File: src/rtl/and16_serial.sv
// and16_serial: bit-serial bitwise logic unit (AND/NAND/OR/XOR).
// The operands are taken in parallel over a valid/ready handshake. One bit is
// evaluated per clock, LSB first, through a single Nand-built slice. The
// parallel result is returned over a second valid/ready handshake.
//
// state | meaning
// IDLE  | waiting for an operand pair; in_ready high
// SHIFT | WIDTH cycles, one result bit per cycle, LSB first
// DONE  | result held on out with out_valid high until out_ready
module and16_serial #(
  parameter int WIDTH = 16,
  parameter int CNT_W = 5
) (
  input  logic             clk,
  input  logic             rst_n,
  input  logic             in_valid,
  output logic             in_ready,
  input  logic [WIDTH-1:0] in_a,
  input  logic [WIDTH-1:0] in_b,
  input  logic [1:0]       op,
  output logic             out_valid,
  input  logic             out_ready,
  output logic [WIDTH-1:0] out,
  output logic             busy
);

  localparam logic [1:0] ST_IDLE  = 2'd0;
  localparam logic [1:0] ST_SHIFT = 2'd1;
  localparam logic [1:0] ST_DONE  = 2'd2;

  localparam logic [1:0] OP_AND  = 2'b00;
  localparam logic [1:0] OP_NAND = 2'b01;
  localparam logic [1:0] OP_OR   = 2'b10;

  localparam logic [CNT_W-1:0] CNT_LAST = CNT_W'(WIDTH - 1);

  logic [1:0]       state;
  logic [WIDTH-1:0] sa;
  logic [WIDTH-1:0] sb;
  logic [WIDTH-1:0] res;
  logic [WIDTH-1:0] out_r;
  logic [1:0]       op_r;
  logic [CNT_W-1:0] cnt;

  function automatic logic nand2(input logic x, input logic y);
    return ~(x & y);
  endfunction

  // Bit slice: every function is composed only of 2-input Nand gates.
  logic a0, b0;
  logic n_ab, n_a, n_b;
  logic f_and, f_nand, f_or, f_xor;
  logic r_bit;

  assign a0     = sa[0];
  assign b0     = sb[0];
  assign n_ab   = nand2(a0, b0);
  assign n_a    = nand2(a0, a0);
  assign n_b    = nand2(b0, b0);
  assign f_nand = n_ab;
  assign f_and  = nand2(n_ab, n_ab);
  assign f_or   = nand2(n_a, n_b);
  assign f_xor  = nand2(nand2(a0, n_ab), nand2(b0, n_ab));

  // Select the slice output for the op latched at accept time.
  always_comb begin
    r_bit = f_xor;
    case (op_r)
      OP_AND:  r_bit = f_and;
      OP_NAND: r_bit = f_nand;
      OP_OR:   r_bit = f_or;
      default: r_bit = f_xor;
    endcase
  end

  logic [WIDTH-1:0] res_next;
  logic             last_bit;

  assign res_next = {r_bit, res[WIDTH-1:1]};
  assign last_bit = (cnt == CNT_LAST);

  // Sequencer: accept, shift WIDTH bits, then hold the result until consumed.
  always_ff @(posedge clk or negedge rst_n) begin
    if (!rst_n) begin
      state <= ST_IDLE;
      sa    <= '0;
      sb    <= '0;
      res   <= '0;
      out_r <= '0;
      op_r  <= '0;
      cnt   <= '0;
    end else begin
      case (state)
        ST_IDLE: begin
          if (in_valid) begin
            sa    <= in_a;
            sb    <= in_b;
            op_r  <= op;
            cnt   <= '0;
            state <= ST_SHIFT;
          end
        end
        ST_SHIFT: begin
          res <= res_next;
          sa  <= sa >> 1;
          sb  <= sb >> 1;
          if (last_bit) begin
            // Result word is complete with this edge's bit; present it directly.
            out_r <= res_next;
            state <= ST_DONE;
          end else begin
            cnt <= cnt + CNT_W'(1);
          end
        end
        ST_DONE: begin
          if (out_ready) begin
            state <= ST_IDLE;
          end
        end
        default: state <= ST_IDLE;
      endcase
    end
  end

  assign in_ready  = (state == ST_IDLE);
  assign out_valid = (state == ST_DONE);
  assign busy      = (state != ST_IDLE);
  assign out       = out_r;

endmodule

File: config.mk
export PLATFORM = ihp-sg13g2
export DESIGN_NAME = and16_serial
export DESIGN_NICKNAME = d
export VERILOG_FILES = /design/src/rtl/and16_serial.sv
export SDC_FILE = /design/constraint.sdc
export NUM_CORES = 1
export LEC_CHECK = 0
export BUFFER_PORTS_ARGS = -buffer_cell sg13g2_buf_2
export CAP_MARGIN = 25
export CORE_UTILIZATION = 55
export CTS_CLUSTER_DIAMETER = 200
export CTS_CLUSTER_SIZE = 8
export DETAILED_ROUTE_END_ITERATION = 16
export HOLD_SLACK_MARGIN = 0.06
export PLACE_DENSITY = 0.8
export SYNTH_ARGS = -nofsm -noshare
export SYNTH_HDL_FRONTEND = slang
export SYNTH_SLANG_ARGS = --single-unit
File: constraint.sdc
create_clock -name clk -period 1.3 [get_ports clk]
set_input_delay 0.13 -clock clk [delete_from_list [all_inputs] [get_ports clk]]
set_output_delay 0.13 -clock clk [all_outputs]
set_load 0.05 [all_outputs]
* Yosys cells after proc, flatten, opt, wreduce, memory -nomap -nowiden
Cells that the tools add are included.
Storage, ports and cells: flip-flop bits (word level) 73, bits of input ports 38, output and inout bits 19, word-level logic and storage cells 50
Cells by class: $add $sub $neg 1, equality and inequality tests 9, mux-type cells 12, bitwise operators 12, reduce and logical (&&, ||, !) cells 9
Operator list (count):
- case mux 16 bit (2 select lines) | 2
- 2-to-1 mux 16 bit | 2
- 2-to-1 mux 5 bit | 2
- case mux 5 bit (2 select lines) | 1
- inverter 1 bit | 7
- 2-to-1 mux 2 bit | 3
- != test 2 bit (second input constant) | 3
- case mux 2 bit (3 select lines) | 1
- AND reduction 2 bit | 3
- AND reduction 3 bit | 2
- adder 5 x 1 -> 5 bit (second input constant) | 1
- bitwise AND 1 bit | 5
- == test 5 x 4 -> 1 bit (second input constant) | 1
- == test 2 x 1 -> 1 bit (second input constant) | 2
- == test 2 bit (second input constant) | 2
- logical NOT 2 bit | 2
- nonzero test 2 bit | 2
- case mux 1 bit (3 select lines) | 1
- != test 2 x 1 -> 1 bit (second input constant) | 1

* Longest topological paths before layout
word-level depth 7, depth in mapped cells 6, depth with buffers taken out 4

* Least setup slack after synthesis
No wires, ideal clock.
kind register to register, start point register state[0], end point register op_r[0], setup time 118 ps, arrival time 1058 ps, data required time 1182 ps, setup slack 124 ps, cell stages (with the launch flop) 5, buffers on the path 1, clock period less this slack 1176 ps, cell sequence dfrbpq_1 > buf_2 > nor2_1 > nand2_1 > mux2_1
Between the ends: word-level cells in the longest chain between the ends 2
RTL lines:
- from (decl) | line 37 | logic [1:0] state;
- from (signal assigned) | line 85 | state <= ST_IDLE;
- from (signal assigned) | line 100 | state <= ST_SHIFT;
- from (signal assigned) | line 110 | state <= ST_DONE;
- logical NOT 2 bit
- named net in_ready | line 17 | output logic in_ready,
- AND reduction 2 bit (no source line)
- to (signal assigned) | line 98 | op_r <= op;
- to (decl) | line 42 | logic [1:0] op_r;
The timed path passes the listed nets, and every way through them passes these cells. A chain may end at the register's enable or synchronous reset.

* Final worst setup path
start point register state[0], end point output port busy
Between the ends: word-level cells in the longest chain between the ends 1
RTL lines:
- nonzero test 2 bit | line 127 | assign busy = (state != ST_IDLE);
- to (decl) | line 24 | output logic busy
Every way passes these cells.

==> results list <==
* Setup CP Type: flip-flop to primary output
* Primary FF master, synth: dfrbpq_1
* Total half-perimeter wirelength after legalization and detailed placement: roughly 7.4 mm
* Maximum vdd ir drop: approximately 22 mV
* TritonCTS clock tree: done
* Post-layout net count: ~470
- For this block, the via count after detailed routing is ~2600.
- Once the floorplan was initialized, standard cells occupied between 50% and 60% of the core.
- The synthesized netlist occupies a cell area of ~5900 sq um.
- Power density over the cells: approximately 1100 nW/um^2
* H-Tree Depth: 4
* Share of the clock period used by the worst path: 92.7%
- The die is 138 microns tall.
* Number of buffers added by the clock tree synthesis step: 17
* Post-DR wirelength/cell: ~24 microns
* Overflow left after global routing: 0
- Summed over all failing endpoints, the final setup total negative slack is 0 ns.
- The total area inside the core boundary comes to between 10000 and 15000 sq um.
- Total GRT Usage: 8.07%
- Worst-margin pin slew: around 0.21 ns
* Maximum fanout along the worst path: 8
- The number of antenna diodes in the final layout is 0.
* Endpoint arrival time on the critical path: approximately 1.1 ns
* Static Leakage: around 230 nW
- Counting every sink on the clock net gives 72.
* Count of cells along the worst register-to-register path: 6
- Post-CTS Resized: 0
- DRC marker count from the first detailed-route iteration: 149
- The run finished, with violations left.
- Setup slack on the critical path of the routed design comes to 0.0951 ns.
- Crit start category: flip-flop
- Synthesized netlist net count: 338
* Count of pins over their slew limit: 0
* RSZ-0062 raised after global routing: false
- Wire length on Metal4: between 400 and 500 microns
- For this run, the number of Yosys warnings is 1.
* Largest net degree at the start of global routing: 17
* Share of final-layout standard cells stronger than drive strength 1: 20.0%
- Number of cell rows: 26
* Global placement routability congestion: between 0.5 and 0.6
* Residual DRC count: 0
- Across all hold checks on the routed design, the worst slack comes to approximately 0.28 ns.
* Max-fanout violation count: 1
* Flop and latch count out of synthesis: 72
* Clock root buffer: buf_4
- The die is ~140 microns wide.
- Hold Path Cell Cnt: 2
- In this run the remaining antenna-violating nets after routing total 0.
- For the worst setup path, the data required time is 1.17 ns.
* Count of final setup violators: 0
* Part of the Yosys area used for sequential elements: between 60% and 70%
- The detailed router used layers up to and including Metal4.
- The number of antenna violations at the first check in global routing is 0.
- Max Clock Freq: ~0.83 GHz
* Total count of hold-check failures in the final report: 0
- Clock input transition at the sequential cells of the worst setup and hold paths: about 0.030 ns
* Worst-case clock buffer depth: 2
- Minimum period implied by the final worst setup slack: ~1.2 ns
- Unique masters post-synth: 26
- Total cell area at the placement stage: about 6500 sq um
* Via-per-instance ratio: 5.89
- The worst setup path is captured at a primary output.
- Fill cells in the final layout number approximately 410.
- Measured against its own limit, the worst slew margin works out to roughly nine tenths.
* Number of tap cells inserted: 0
- Mean instance size in the synthesized netlist: ~20 sq um
- The floorplan step defined a die boundary enclosing 19100 sq um.
* Count of mapped cells out of synthesis: 300
* Setup slack at placement: 0.155 ns
- I/O Pins: 57
- Total wire length: around 11 mm
- In the final routing, the length of wire on Metal2 measures between 5 and 6 mm.
* Drt pass-1 iters: 4
* Post-route standard cell area excluding fillers: between 7000 and 8000 sq um
- Number of maximum-capacitance constraint violations: 0
* Via count of the first global-routing pass: ~2800
- Setup skew after layout: between 0.003 and 0.004 ns
* Type of the worst min-delay path: flip-flop to flip-flop
- The checks that failed: max-fanout violations.
- During placement, the flow inserted port buffers numbering 56.
- Wire length of the first global-routing pass: 17.4 mm
* Insertion delay of the later-clocked pin in the worst-skew pair: roughly 0.33 ns
* Metal3 wire length: roughly 4.4 mm
- Area growth from synthesis to layout: 28.4%
[what timing repair did]
item / 4_1_cts / 5_1_grt
setup buffers: 0 / 0
hold buffers: 37 / 0
hold endpoints to repair: 39 / 0
[cells by family after synthesis]
| family | share of synthesized area (%) |
|---|---|
| flops | 60.2 |
| mux | 9.82 |
| buf+inv | 4.15 |
| compound gates | 11.9 |
| simple gates | 13.9 |
[worst max-delay path, stage by stage (launching register included)]
cell and delay [ns]:
dfrbpq_1 0.20, buf_1 0.15, nor2_1 0.18, inv_1 0.06, buf_2 0.15
[where the power goes]
group | switching, mW | total (mW) | internal, mW
sequential | 0.357 | 4.65 | 4.29
combinational | 1.24 | 2.27 | 1.03
clock | 0.584 | 1.53 | 0.944
[cell usage after synthesis, types with 2 or more instances]
library cell  count  area, sq um
inv_1             8         43.5
buf_2             8         72.6
a21oi_1          34          308
nor2_1            3         21.8
nand2b_1          2         18.1
and3_1            2         25.4
mux2_1           24          435
nand3_1           3         27.2
and2_1           33          299
buf_1             8         58.1
o21ai_1          40          363
mux2_2            7          140
dfrbpq_1         72         3530
nor3_1            6         54.4
nand2_1          39          283
[final cells by class]
cell class | count | area (sq um) | area share (%)
repair buffers | 133 | 1430 | 19.0
flip-flops and latches | 72 | 3530 | 46.9
multi-input cells | 202 | 2080 | 27.7
inverters | 8 | 43.5 | 0.579
clock buffers | 17 | 392 | 5.21
clock inverters | 8 | 43.5 | 0.579
[through the flow]
stage	instances	total power, mW	utilization [%]
6_report	440	8.44	74.5
2_1_floorplan	300	6.24	-
3_3_place_gp	378	6.75	64.2
3_5_place_dp	378	6.85	64.2
4_1_cts	440	8.46	74.5
5_1_grt	440	8.88	74.5
[layer usage]
layer | GRT usage, % | vias to the layer above
Metal4 | 0.244 | 0
Metal1 | - | 1362
Metal5 | 0 | -
Metal3 | 12.0 | 78
Metal2 | 21.3 | 1153
[sequential cells by signal, indices dropped and copies added, names as in the netlist]
signal / cells
cnt: 5
op_r: 2
out: 16
res: 15
sa: 16
sb: 16
state: 2
[final timing paths]
| path | from | endpoint | slack [ns] |
|---|---|---|---|
| max | state[0] | busy | 0.1 |
| min | sa[5] | sa[5] | 0.28 |
| max reg2reg | state[1] | sb[10] | 0.13 |
| min reg2reg | sa[5] | sa[5] | 0.28 |
| max in group asynchronous | rst_n | sa[11] | 0.49 |
| min in group asynchronous | rst_n | sb[5] | 0.38 |
[cells in the final DEF (no fill, tap or decap)]
master	netlist	layout
nor2_1	3	3
o21ai_1	40	40
a21oi_1	34	34
and3_1	2	2
nor3_2	1	1
inv_1	8	16
buf_2	8	60
or2_1	1	1
buf_8	1	17
mux2_1	24	24
dlygate4sd3_1	0	37
nand4_1	1	1
buf_4	0	1
and2_1	33	33
and4_1	1	1
nor2b_2	1	1
dfrbpq_1	72	72
nand2_2	1	1
nor3_1	6	6
nand2b_1	2	2
buf_1	8	35
nand3_1	3	3
nor2b_1	1	1
nand2_1	39	39
mux2_2	7	7
a221oi_1	1	1
a22oi_1	1	1
Note: power is estimated with default switching activity, not from simulation.
